[src/rtl/mmio_uart_tx.sv]
// mmio_uart_tx: memory-mapped 8N1 UART transmitter.
//
// Two-register MMIO window at mmio_base_addr:
//   +0 TXDATA (write pushes value[7:0] into the TX FIFO)
//   +4 STATUS (reads back via r_data; writes are acknowledged and dropped)
//
// Ports:
//   clock                           system clock, rising-edge active
//   reset                           asynchronous reset, active low
//   memory_mapped_io_control        write request (enable, addr, value, width)
//   memory_mapped_io_r_data         registered STATUS word
//   memory_mapped_io_write_complete one-cycle acknowledge of an accepted write
//   uart_tx                         serial line, idle high

package mmio_uart_tx_pkg;
  parameter int unsigned XLEN = 32;

  typedef struct packed {
    logic            enable;
    logic [XLEN-1:0] addr;
    logic [XLEN-1:0] value;
    logic [1:0]      width;
  } mem_write_control_t;
endpackage

module mmio_uart_tx
  import mmio_uart_tx_pkg::*;
#(
  parameter logic [31:0] mmio_base_addr = 32'h00030000,
  parameter int unsigned clocks_per_bit = 434,
  parameter int unsigned fifo_depth     = 8
) (
  input  logic               clock,
  input  logic               reset,
  input  mem_write_control_t memory_mapped_io_control,
  output logic [XLEN-1:0]    memory_mapped_io_r_data,
  output logic               memory_mapped_io_write_complete,
  output logic               uart_tx
);

  localparam int unsigned PtrW  = $clog2(fifo_depth);
  localparam int unsigned CntW  = PtrW + 1;
  localparam int unsigned BaudW = $clog2(clocks_per_bit);

  localparam logic [BaudW-1:0] BaudReload = BaudW'(clocks_per_bit - 1);
  localparam logic [CntW-1:0]  CntFull    = CntW'(fifo_depth);

  typedef enum logic [1:0] {AccIdle, AccAck, AccWaitRelease} acc_state_e;
  typedef enum logic [1:0] {TxIdle, TxStart, TxData, TxStop} tx_state_e;

  // Bits of the request that do not influence behaviour (width is ignored on purpose).
  logic unused_ctrl_bits;
  assign unused_ctrl_bits = ^{memory_mapped_io_control.width,
                              memory_mapped_io_control.value[XLEN-1:8],
                              memory_mapped_io_control.addr[1:0]};

  // ---------------------------------------------------------------------------
  // Address decode
  // ---------------------------------------------------------------------------
  logic hit;
  logic sel_status;

  assign hit = memory_mapped_io_control.enable &&
               (memory_mapped_io_control.addr[31:3] == mmio_base_addr[31:3]);
  assign sel_status = memory_mapped_io_control.addr[2];

  // ---------------------------------------------------------------------------
  // FIFO state
  // ---------------------------------------------------------------------------
  logic [7:0]      fifo_mem_q [fifo_depth];
  logic [PtrW-1:0] wr_ptr_q, wr_ptr_d;
  logic [PtrW-1:0] rd_ptr_q, rd_ptr_d;
  logic [CntW-1:0] count_q, count_d;
  logic            fifo_full;
  logic            fifo_empty;
  logic [7:0]      fifo_head;
  logic            push;
  logic            pop;

  // Flags come from the registered count, so a push into a full FIFO is refused
  // even when the transmitter pops in the same cycle.
  assign fifo_full  = (count_q == CntFull);
  assign fifo_empty = (count_q == '0);
  assign fifo_head  = fifo_mem_q[rd_ptr_q];

  // ---------------------------------------------------------------------------
  // Write handshake FSM
  // ---------------------------------------------------------------------------
  acc_state_e acc_q, acc_d;

  always_comb begin
    acc_d = acc_q;
    push  = 1'b0;
    unique case (acc_q)
      AccIdle: begin
        if (hit) begin
          if (sel_status) begin
            acc_d = AccAck;
          end else if (!fifo_full) begin
            push  = 1'b1;
            acc_d = AccAck;
          end
        end
      end
      AccAck: acc_d = AccWaitRelease;
      // Waiting for enable to drop keeps a long-held store from pushing twice.
      AccWaitRelease: begin
        if (!memory_mapped_io_control.enable) acc_d = AccIdle;
      end
      default: acc_d = AccIdle;
    endcase
  end

  assign memory_mapped_io_write_complete = (acc_q == AccAck);

  // ---------------------------------------------------------------------------
  // Transmit FSM
  // ---------------------------------------------------------------------------
  tx_state_e       tx_q, tx_d;
  logic [BaudW-1:0] baud_q, baud_d;
  logic [2:0]      bit_idx_q, bit_idx_d;
  logic [7:0]      shift_q, shift_d;
  logic            line_q, line_d;

  always_comb begin
    tx_d      = tx_q;
    baud_d    = baud_q;
    bit_idx_d = bit_idx_q;
    shift_d   = shift_q;
    pop       = 1'b0;
    unique case (tx_q)
      TxIdle: begin
        if (!fifo_empty) begin
          pop     = 1'b1;
          shift_d = fifo_head;
          baud_d  = BaudReload;
          tx_d    = TxStart;
        end
      end
      TxStart: begin
        if (baud_q == '0) begin
          baud_d    = BaudReload;
          bit_idx_d = 3'd0;
          tx_d      = TxData;
        end else begin
          baud_d = baud_q - 1'b1;
        end
      end
      TxData: begin
        if (baud_q == '0) begin
          baud_d  = BaudReload;
          shift_d = {1'b0, shift_q[7:1]};
          if (bit_idx_q == 3'd7) begin
            tx_d = TxStop;
          end else begin
            bit_idx_d = bit_idx_q + 3'd1;
          end
        end else begin
          baud_d = baud_q - 1'b1;
        end
      end
      TxStop: begin
        if (baud_q == '0) begin
          // Chain straight into the next start bit so queued frames are contiguous.
          if (!fifo_empty) begin
            pop     = 1'b1;
            shift_d = fifo_head;
            baud_d  = BaudReload;
            tx_d    = TxStart;
          end else begin
            tx_d = TxIdle;
          end
        end else begin
          baud_d = baud_q - 1'b1;
        end
      end
      default: tx_d = TxIdle;
    endcase
  end

  // The line is registered from the next state so uart_tx is glitch-free yet
  // changes in the same cycle as the state it belongs to.
  always_comb begin
    unique case (tx_d)
      TxStart: line_d = 1'b0;
      TxData:  line_d = shift_d[0];
      default: line_d = 1'b1;
    endcase
  end

  assign uart_tx = line_q;

  // ---------------------------------------------------------------------------
  // FIFO next state
  // ---------------------------------------------------------------------------
  always_comb begin
    wr_ptr_d = push ? wr_ptr_q + PtrW'(1) : wr_ptr_q;
    rd_ptr_d = pop  ? rd_ptr_q + PtrW'(1) : rd_ptr_q;
    unique case ({push, pop})
      2'b10:   count_d = count_q + CntW'(1);
      2'b01:   count_d = count_q - CntW'(1);
      default: count_d = count_q;
    endcase
  end

  // ---------------------------------------------------------------------------
  // STATUS word
  // ---------------------------------------------------------------------------
  logic [XLEN-1:0] status;

  always_comb begin
    status       = '0;
    status[0]    = fifo_full;
    status[1]    = fifo_empty;
    status[2]    = (tx_q != TxIdle);
    status[11:8] = 4'(count_q);
  end

  // ---------------------------------------------------------------------------
  // Registers
  // ---------------------------------------------------------------------------
  always_ff @(posedge clock or negedge reset) begin
    if (!reset) begin
      acc_q                   <= AccIdle;
      tx_q                    <= TxIdle;
      baud_q                  <= '0;
      bit_idx_q               <= 3'd0;
      shift_q                 <= 8'h00;
      line_q                  <= 1'b1;
      wr_ptr_q                <= '0;
      rd_ptr_q                <= '0;
      count_q                 <= '0;
      memory_mapped_io_r_data <= XLEN'(32'h00000002);
    end else begin
      acc_q                   <= acc_d;
      tx_q                    <= tx_d;
      baud_q                  <= baud_d;
      bit_idx_q               <= bit_idx_d;
      shift_q                 <= shift_d;
      line_q                  <= line_d;
      wr_ptr_q                <= wr_ptr_d;
      rd_ptr_q                <= rd_ptr_d;
      count_q                 <= count_d;
      memory_mapped_io_r_data <= status;
    end
  end

  // Storage needs no reset; occupancy is tracked by the pointers and count.
  always_ff @(posedge clock) begin
    if (push) fifo_mem_q[wr_ptr_q] <= memory_mapped_io_control.value[7:0];
  end

endmodule
[config.mk]
export PLATFORM = ihp-sg13g2
export DESIGN_NAME = mmio_uart_tx
export DESIGN_NICKNAME = d
export VERILOG_FILES = /design/src/rtl/mmio_uart_tx.sv
export SDC_FILE = /design/constraint.sdc
export NUM_CORES = 1
export LEC_CHECK = 0
export ABC_CLOCK_PERIOD_IN_PS = 2500
export CORE_ASPECT_RATIO = 0.75
export CORE_UTILIZATION = 60
export CTS_BUF_LIST = sg13g2_buf_16
export DETAILED_ROUTE_END_ITERATION = 10
export DONT_BUFFER_PORTS = 1
export GPL_ROUTABILITY_DRIVEN = 0
export PLACE_DENSITY = 0.79
export SLEW_MARGIN = 25
export SYNTH_ARGS = -nofsm -noshare
export SYNTH_HDL_FRONTEND = slang
export SYNTH_SLANG_ARGS = --single-unit
[constraint.sdc]
create_clock -name clock -period 2.5 [get_ports clock]
set_input_delay 0.375 -clock clock [delete_from_list [all_inputs] [get_ports clock]]
set_output_delay 0.375 -clock clock [all_outputs]
set_load 0.005 [all_outputs]
==> results of run 1 <==
[layout make-up]
| class | instances | area [sq um] | area share |
|---|---|---|---|
| tie cells | 89 | 645.9 | 0.06091 |
| clock inverters | 6 | 32.66 | 0.003080 |
| inverters | 12 | 65.32 | 0.006159 |
| repair buffers | 24 | 177.8 | 0.01677 |
| clock buffers | 17 | 771.1 | 0.07271 |
| multi-input cells | 266 | 3720 | 0.3507 |
| flip-flops and latches | 106 | 5193 | 0.4896 |
[worst max-delay path, delay by kind of cell, from the launching register on]
kind | cells | cell delay (ps)
simple gates | 5 | 1080
buf+inv | 1 | 180
flops | 1 | 190
mux | 1 | 220
[per-stage QoR]
stage | instances | utilization | hold slack [ps] | worst slack (ps) | cell area (sq um)
final | 520 | 0.6912 | 257.5 | 706.3 | 10610
after global routing | 520 | 0.6912 | 265.3 | 500.9 | 10610
after CTS | 520 | 0.6912 | 257.3 | 723.0 | 10610
after detailed placement | 497 | 0.6388 | 251.1 | 529.9 | 9801
after global placement | 497 | 0.6388 | 240.0 | 561.1 | 9801
after floorplan | 536 | - | 191.1 | 903.0 | 10130
[logic make-up (layout without fill, tap and decap cells)]
group	Yosys count	after routing
flops	106	106
simple gates	106	106
other cells	2	89
xor+xnor	8	8
compound gates	69	69
buf+inv	75	59
mux	83	83
[sequential cells by signal, summed over array words and instances (netlist names), 2 cells and up]
signal,flops
bit_idx_q,3
baud_q,9
shift_q,8
fifo_mem_q,64
memory_mapped_io_r_data,7
tx_q,2
count_q,4
acc_q,2
rd_ptr_q,3
wr_ptr_q,3
[where the power goes]
group	total, mW	internal (mW)	switching (mW)
clock network	1.47	0.988	0.478
logic	0.0205	0.00245	0.0180
registers	2.27	2.27	0.00000000414
[cell usage in the layout (no fill, tap or decap), drive strengths merged]
cell type and n:
a22oi 5, a221oi 6, inv 18, nand2 24, nor2b 15, or4 3
tielo 25, or2 3, nand2b 5, or3 3, nor3 6, nor4 13
nand4 7, mux4 16, nor2 13, buf 41, mux2 67, xnor2 8
and2 5, and3 2, nand3 6, a21oi 16, o21ai 31, a21o 11
nand3b 1, dfrbpq 106, tiehi 64
[how the worst max path moves through the flow]
stage	cells after the start	end	from
final	7	fifo_mem_q[0][2]	acc_q[1]
after global routing	7	fifo_mem_q[0][2]	acc_q[1]
after CTS	8	fifo_mem_q[5][0]	acc_q[1]
after detailed placement	8	fifo_mem_q[3][1]	memory_mapped_io_control[41]
after global placement	7	fifo_mem_q[0][4]	memory_mapped_io_control[42]
after floorplan	7	fifo_mem_q[1][0]	memory_mapped_io_control[63]
[per-layer routing]
layer,global-route usage,vias to the layer above
Metal5,0,-
Metal4,0.001279,2
Metal3,0.1275,55
Metal2,0.2057,1512
Metal1,-,1721
==> impl_metrics.toml, run 1 <==
[outcome]
status = "complete, but fails checks"
violations = "max-fanout violations"

[timing]
hold_viol_final = 0
rsz0062_at_grt = "no"
tightest_slew_ps = 438.9
slew_violations = 0
drv_fanout = 1
skew_ps = 6.030
period_needed_ps = 1794
setup-violations-final = 0
setup-tns-final_ps = 0
fin_crit_sh = 0.7175
fmax_mhz = 557.5
relSlewSlack = 0.8249

[clock_network]
cts_hold_buf = 0
clock_sinks = 106
cts_setup_buffers = 0
clockBufferDepth = 2
clkTransAtPathRegs_ps = 30
cts_max_level = 4
clock-root-buffer = "buf_16"
clkLatencyLatePin_ps = 210
cts_tree = "built"
cts_resized = 0
numCtsBuffers = 17

[floorplan]
core_area_sq_mm = 0.01534
die_area_sq_mm = 0.02596
io_pins = 103
rows = 28
taps = 0
die_w_um = 180.3
dieHeight_um = 144.0
start_util = 0.6193

[synthesis]
synth_top_flop_cell = "dfrbpq_1"
synth_cells = 449
synth_comb_area_leader = "multiplexers"
synth_xor_area_frac = 0.01222
synthDominantCellAreaShare = 0.5465
synth-compound-area-share = 0.07445
yosysSeqAreaShare = 0.5465
muxShareOfSynthArea = 0.1921
netlist_top_cells_count = "106 x dfrbpq_1, 67 x mux2_1, 52 x buf_1, 31 x o21ai_1, 23 x nand2_1"
synth_top_area_cell = "dfrbpq_1"
yosys_warnings = 1
synth_cell_types = 33
yosysMostFrequentCell = "dfrbpq_1"
syn_area_sq_mm = 0.009502
postSynthAreaPerCell_sq_um = 21.16
synth_area_leaders = "dfrbpq_1 55%, mux2_1 13%, mux4_1 6.4%"
yosys_register_bits = 106
synth_simple_gate_area_share = 0.1127

[setup_path]
r2r_slack_ps = 710
cp_max_fo = 8
crit_slowest_cell = "nand2_1"
worstSetupEndpointType = "register"
r2r_end = "fifo_mem_q[0][2]"
cp-start-kind = "register"
crit_type = "reg2reg"
worst_ep_arrival_time_ps = 1890
worst_path_most_repeated_cell = "nor4_2"
path_cells = "nor4_2 > nand4_1 > nor4_2 > buf_1 > nor2b_2 > nand2_1 > mux2_1"
rr_startpoint = "acc_q[1]"
reg2reg_depth = 7
cp.required_ps = 2590
max_stage_delay_ps = 370

[global_route]
grt_pass1_vias = 3484
gr-total-overflow = 0
antenna_found_initial = 0
grt_pass1_wl_um = 23640
grt_max_degree = 43
grt_usage = 0.08076

[final_layout]
area_growth_pct = 11.61
fillers = 627
drive_gt1_frac = 0.05769
n_antenna_cell = 0
num-nets-final = 585

[run]
drv.max_cap_violation_count = 0

[placed_design]
place_hpwl_um = 11010
port_buffers = 0

[drt]
drtIter0Drc = 299
wl_metal2_um = 7781
dr_wl_metal4_um = 322
dr_wl_metal3_um = 6936
vias = 3290
drt-total-wl_um = 15050
highest_layer = "Metal5"
wire_per_inst_um = 28.93
ant_nets = 0
via_per_inst = 6.327
drtPass1Iterations = 4
drc_errors = 0

[power_and_ir_drop]
p_leak_nw = 371.4
power_density_mw_per_mm2 = 354.2
vdd_drop_max_v = 0.005266
power_mw = 3.757

[worst_hold_path]
min_path_type = "in2async"
No activity file was read; power rests on OpenSTA's default activity.
==> run 2: changes to the inputs <==
--- a/config.mk
+++ b/config.mk
@@ -5,14 +5,14 @@
 export SDC_FILE = /design/constraint.sdc
 export NUM_CORES = 1
 export LEC_CHECK = 0
-export ABC_CLOCK_PERIOD_IN_PS = 2500
+export ABC_CLOCK_PERIOD_IN_PS = 1500
 export CORE_ASPECT_RATIO = 0.75
-export CORE_UTILIZATION = 60
+export CORE_UTILIZATION = 56
 export CTS_BUF_LIST = sg13g2_buf_16
 export DETAILED_ROUTE_END_ITERATION = 10
 export DONT_BUFFER_PORTS = 1
 export GPL_ROUTABILITY_DRIVEN = 0
-export PLACE_DENSITY = 0.79
+export PLACE_DENSITY = 0.78
 export SLEW_MARGIN = 25
 export SYNTH_ARGS = -nofsm -noshare
 export SYNTH_HDL_FRONTEND = slang
==> constraint.sdc (replaced) <==
create_clock -name clock -period 1.5 [get_ports clock]
set_input_delay 0.225 -clock clock [delete_from_list [all_inputs] [get_ports clock]]
set_output_delay 0.225 -clock clock [all_outputs]
set_load 0.005 [all_outputs]
==> run 2 against run 1 <==
Effect of this change: the flow still finishes with violations (max-fanout violations); sequential share of layout area is 1.1 points lower; via count is 1.8% higher; flip-flop and latch count stayed put; non-clock buffer count is 22 higher; cell count is 4.2% higher; die area is 5.6% higher; setup slack worse by 610 ps; final area is 2.4% higher; sequential power is 67% higher; power is 67% higher; first-iteration DRC count is 23% lower; count of clock-buffer cells in the layout stayed put.
==> impl_metrics.toml, run 2 (synthesized netlist as in run 1, its figures left out) <==
[outcome]
status = "complete, but fails checks"
violations = "max-fanout violations"

[placed_design]
port_buffers = 0
place_hpwl_um = 11390

[clock_network]
cts_max_level = 4
cts_tree = "built"
clkTransAtPathRegs_ps = 30
cts_hold_buf = 0
clkLatencyLatePin_ps = 220
numCtsBuffers = 17
clockBufferDepth = 2
clock-root-buffer = "buf_16"
clock_sinks = 106

[power_and_ir_drop]
p_seq_frac = 0.603
power_density_mw_per_mm2 = 577.7
intPower_mw = 5.434
p_sw_frac = 0.1341
p_sw_mw = 0.8416
combPwrFrac = 0.006
vdd_drop_max_v = 0.01126
p_leak_nw = 425.1
power_frac_clock = 0.392

[timing]
fin_crit_sh = 0.9387
rsz0062_at_grt = "yes"
period_needed_ps = 1408
setup-tns-final_ps = 0
hold_viol_final = 0
tightest_slew_ps = 273.0
skew_ps = 5.971
slew_violations = 0
drv_fanout = 1
fmax_mhz = 710.2
relSlewSlack = 0.8911
setup-violations-final = 0

[global_route]
gr-total-overflow = 0
grt_pass1_wl_um = 24380
antenna_found_initial = 0
grt_usage = 0.07917
grt_pass1_vias = 3621
grt_max_degree = 43

[drt]
dr_wl_metal3_um = 7112
drtIter0Drc = 230
dr_wl_metal4_um = 171
drc_errors = 0
via_per_inst = 6.179
wl_metal2_um = 7967
wire_per_inst_um = 28.14
ant_nets = 0
vias = 3349
drtPass1Iterations = 4
drt-total-wl_um = 15250

[final_layout]
area_growth_pct = 14.32
drive_gt1_frac = 0.08303
final_cell_mix = "105 x dfrbpq_1, 67 x mux2_1, 64 x tiehi"
largest_reg_flops = 64
mostFrequentLayoutCell = "dfrbpq_1"
num-nets-final = 607
n_antenna_cell = 0
fillers = 717
top_regs = "fifo_mem_q x64, baud_q x9, shift_q x8"
regMostFlops = "fifo_mem_q"
utilization = 0.6617

[floorplan]
core_area_sq_mm = 0.01642
die_w_um = 185.4
io_pins = 103
taps = 0
die_area_sq_mm = 0.02741
dieHeight_um = 147.8
start_util = 0.5788
rows = 29

[setup_path]
startpoint = "acc_q[1]"
reg2reg_depth = 8
worstSetupEndpointType = "register"
crit_end = "fifo_mem_q[1][2]"
cp-start-kind = "register"
cp.required_ps = 1600
r2r_end = "fifo_mem_q[1][2]"
r2r_slack_ps = 90
cp_max_fo = 5
worst_ep_arrival_time_ps = 1500
rr_startpoint = "acc_q[1]"
crit_type = "reg2reg"

[run]
drv.max_cap_violation_count = 0

[worst_hold_path]
min_path_type = "in2async"
## run 2: cell count changes in the layout (fill, tap and decap cells not counted), sizes merged
cell  previous run  this run
buf             41        63
## run 2: area by class of cell
type | count | area [sq um] | area share
clock inverter | 6 | 32.66 | 0.003007
inverter | 12 | 65.32 | 0.006013
timing repair buffer | 46 | 422.8 | 0.03892
clock buffer | 17 | 771.1 | 0.07099
multi-input combinational | 266 | 3730 | 0.3434
sequential | 106 | 5195 | 0.4782
tie | 89 | 645.9 | 0.05946
## run 2: power groups by stage
stage	clock (mW)	sequential (mW)	combinational, mW
2_1_floorplan	0	3.81	0.0534
3_3_place_gp	0	3.81	0.0280
3_5_place_dp	0	3.81	0.0281
4_1_cts	2.49	3.78	0.0281
5_1_grt	2.60	3.78	0.0417
6_report	2.46	3.78	0.0351
## run 2: metal layers
metal / part of all wire / up-vias / global-route usage
Metal1: - / 1762 / -
Metal4: 0.011 / 0 / 0
Metal5: 0 / - / 0
Metal3: 0.47 / 56 / 0.1327
Metal2: 0.52 / 1531 / 0.1894
## run 2: metrics by stage
step	setup WS [ps]	instances	hold WS, ps	instance area (sq um)	total power [mW]
6_report	92.00	542	106.4	10860	6.276
5_1_grt	-29.74	542	99.06	10860	6.419
4_1_cts	15.57	538	96.87	10800	6.299
3_5_place_dp	-87.28	514	241.6	9992	3.842
3_3_place_gp	-75.03	514	235.2	9992	3.841
2_1_floorplan	52.99	536	191.1	10130	3.867
## run 2: how the worst min path moves through the flow
stage	start	to	slack, ps
after global placement	count_q[2]	memory_mapped_io_r_data[10]	240
after global routing	reset	acc_q[1]	100
after CTS	reset	acc_q[1]	100
after floorplan	count_q[2]	memory_mapped_io_r_data[10]	190
final	reset	acc_q[1]	110
after detailed placement	count_q[2]	memory_mapped_io_r_data[10]	240
## run 2: timing repair
item,4_1_cts,5_1_grt
pin swaps,1,6
setup endpoints to repair,37,53
gates resized for setup,0,5
setup buffers,1,4
endpoints found under the hold margin,0,0
## run 2: worst max-delay path: stages (launching register included)
cell      delay (ps)
dfrbpq_2         180
nor4_2            80
nand4_1          180
nor4_2           150
buf_2            130
nand2b_1          90
nor3_2           160
buf_2            150
mux2_1           170
==> run 3: changes to the inputs <==
--- a/config.mk
+++ b/config.mk
@@ -5,14 +5,14 @@
 export SDC_FILE = /design/constraint.sdc
 export NUM_CORES = 1
 export LEC_CHECK = 0
-export ABC_CLOCK_PERIOD_IN_PS = 1500
+export ABC_CLOCK_PERIOD_IN_PS = 1300
 export CORE_ASPECT_RATIO = 0.75
-export CORE_UTILIZATION = 56
+export CORE_UTILIZATION = 60
 export CTS_BUF_LIST = sg13g2_buf_16
 export DETAILED_ROUTE_END_ITERATION = 10
 export DONT_BUFFER_PORTS = 1
 export GPL_ROUTABILITY_DRIVEN = 0
-export PLACE_DENSITY = 0.78
+export PLACE_DENSITY = 0.79
 export SLEW_MARGIN = 25
 export SYNTH_ARGS = -nofsm -noshare
 export SYNTH_HDL_FRONTEND = slang
==> constraint.sdc (replaced) <==
create_clock -name clock -period 1.3 [get_ports clock]
set_input_delay 0.195 -clock clock [delete_from_list [all_inputs] [get_ports clock]]
set_output_delay 0.195 -clock clock [all_outputs]
set_load 0.005 [all_outputs]
==> run 3 against run 2 <==
Effect of this change: the flow finishes with violations (max-fanout violations, negative setup slack); core utilization rose by 8.1 points; setup slack worse by 200 ps; cell count grew 7.2%; flip-flop and latch count stayed put; clock skew grew 7.7 ps; via count is 8.2% higher; highest routed layer unchanged; count of clock-buffer cells in the layout did not move; non-clock buffer count grew 39; final area grew 4.9%; die area is 5.3% lower.
==> impl_metrics.toml, run 3 (synthesized netlist as in run 1, its figures left out) <==
[final_layout]
top_regs = "fifo_mem_q x64, baud_q x9, shift_q x8"
stdcell_area_sq_mm = 0.01139
fin_cells = 581
multiInputGateArea_sq_mm = 0.003817
final_cell_mix = "102 x dfrbpq_1, 67 x mux2_1, 64 x tiehi"
mostFrequentLayoutCell = "dfrbpq_1"
num-nets-final = 646
largest_reg_flops = 64
fillers = 587
area_growth_pct = 19.90
ff_latch_area_sq_mm = 0.005200
drive_gt1_frac = 0.1394
regMostFlops = "fifo_mem_q"
n_antenna_cell = 0

[setup_path]
crit_type = "reg2reg"
max_stage_delay_ps = 190
cp-start-kind = "register"
crit_slowest_cell = "dfrbpq_2"
worst_ep_arrival_time_ps = 1500
cp.required_ps = 1390
worstSetupEndpointType = "register"
worst_path_most_repeated_cell = "nor4_2"
path_cells = "nor4_2 > nand4_1 > nor4_2 > buf_2 > nor2b_2 > buf_1 > nand2_2 > buf_8 > mux2_1"
cp_max_fo = 5

[drt]
via_per_inst = 6.234
vias = 3622
ant_nets = 0
drc_errors = 0
drt-total-wl_um = 16490
drtPass1Iterations = 4
drtIter0Drc = 228
wire_per_inst_um = 28.38

[timing]
fin_hold_ws_ps = 78.49
fin_crit_sh = 1.082
period_needed_ps = 1407
tightest_slew_ps = 211.5
fmax_mhz = 710.7
hold_viol_final = 0
setup_slack_ps = -107.1
skew_ps = 13.71
relSlewSlack = 0.9156
rsz0062_at_grt = "yes"
drv_fanout = 1
setup-violations-final = 67
slew_violations = 0
setup-tns-final_ps = -4279

[placed_design]
placed_area_sq_mm = 0.01024
port_buffers = 0
place_hpwl_um = 11850
place_inst = 534

[power_and_ir_drop]
power_density_mw_per_mm2 = 634.1
vdd_drop_max_v = 0.01322
power_mw = 7.225
p_leak_nw = 334.5

[run]
drv.max_cap_violation_count = 0

[global_route]
grt_pass1_vias = 3787
grt_pass1_wl_um = 25470
grt_max_degree = 43
gr-total-overflow = 0
antenna_found_initial = 0
grt_usage = 0.08594

[clock_network]
clock-root-buffer = "buf_16"
clkLatencyLatePin_ps = 220
clkTransAtPathRegs_ps = 30
clockBufferDepth = 2
cts_tree = "built"
cts_max_level = 4
numCtsBuffers = 17
clock_sinks = 106
cts_hold_buf = 0

[floorplan]
rows = 28
start_util = 0.6193
die_w_um = 180.3
taps = 0
io_pins = 103
die_area_sq_mm = 0.02596
dieHeight_um = 144.0
core_area_sq_mm = 0.01534

[outcome]
violations = "max-fanout violations, negative setup slack"
status = "complete, but fails checks"

[worst_hold_path]
min_path_type = "in2async"
-- run 3: cell count changes in the layout (fill, tap and decap cells not counted), sizes merged --
cell | previous run | this run
buf | 63 | 102
-- run 3: worst max-delay path: cells and delay by family (launching register included) --
kind          cells  cell delay, ps
mux               1             130
buf+inv           3             340
simple gates      5             630
flops             1             190
-- run 3: final timing paths --
check / to / cells after the start / from / slack [ps]
min in group clock: fifo_mem_q[5][0] / 1 / memory_mapped_io_control[2] / 110
max in group asynchronous: shift_q[2] / 0 / reset / 1180
max: fifo_mem_q[0][6] / 9 / acc_q[1] / -110
max reg2reg: fifo_mem_q[0][6] / 9 / acc_q[1] / -110
min reg2reg: uart_tx / 1 / shift_q[0] / 290
min: acc_q[1] / 0 / reset / 80
-- run 3: layout make-up --
cell class,instances,share of cell area
clock buffer,17,0.06769
clock inverter,6,0.002867
inverter,12,0.005733
multi-input combinational,266,0.3351
sequential,106,0.4564
tie,89,0.05670
timing repair buffer,85,0.07549
-- run 3: per-stage QoR --
stage	utilization	setup WS (ps)
final	0.7426	-107.1
after global routing	0.7426	-241.8
after CTS	0.7258	-126.4
after detailed placement	0.6672	-201.1
after global placement	0.6672	-145.5
after floorplan	-	-81.35
-- run 3: timing repair --
item,CTS,global route
endpoints found under the setup margin,76,87
setup buffers,15,27
pin swaps,8,12
gates resized for setup,9,29
-- run 3: routing by layer --
metal | vias to the layer above | global-route usage | routed length (um)
Metal1 | 1846 | - | -
Metal2 | 1697 | 0.2289 | 8930
Metal3 | 79 | 0.1294 | 7136
Metal4 | 0 | 0 | 422
Metal5 | - | 0 | 0
-- run 3: power by group --
group | total (mW) | internal [mW] | switching (mW)
clock network | 2.81 | 1.90 | 0.915
registers | 4.37 | 4.37 | 0.0000000104
logic | 0.0439 | 0.00655 | 0.0372
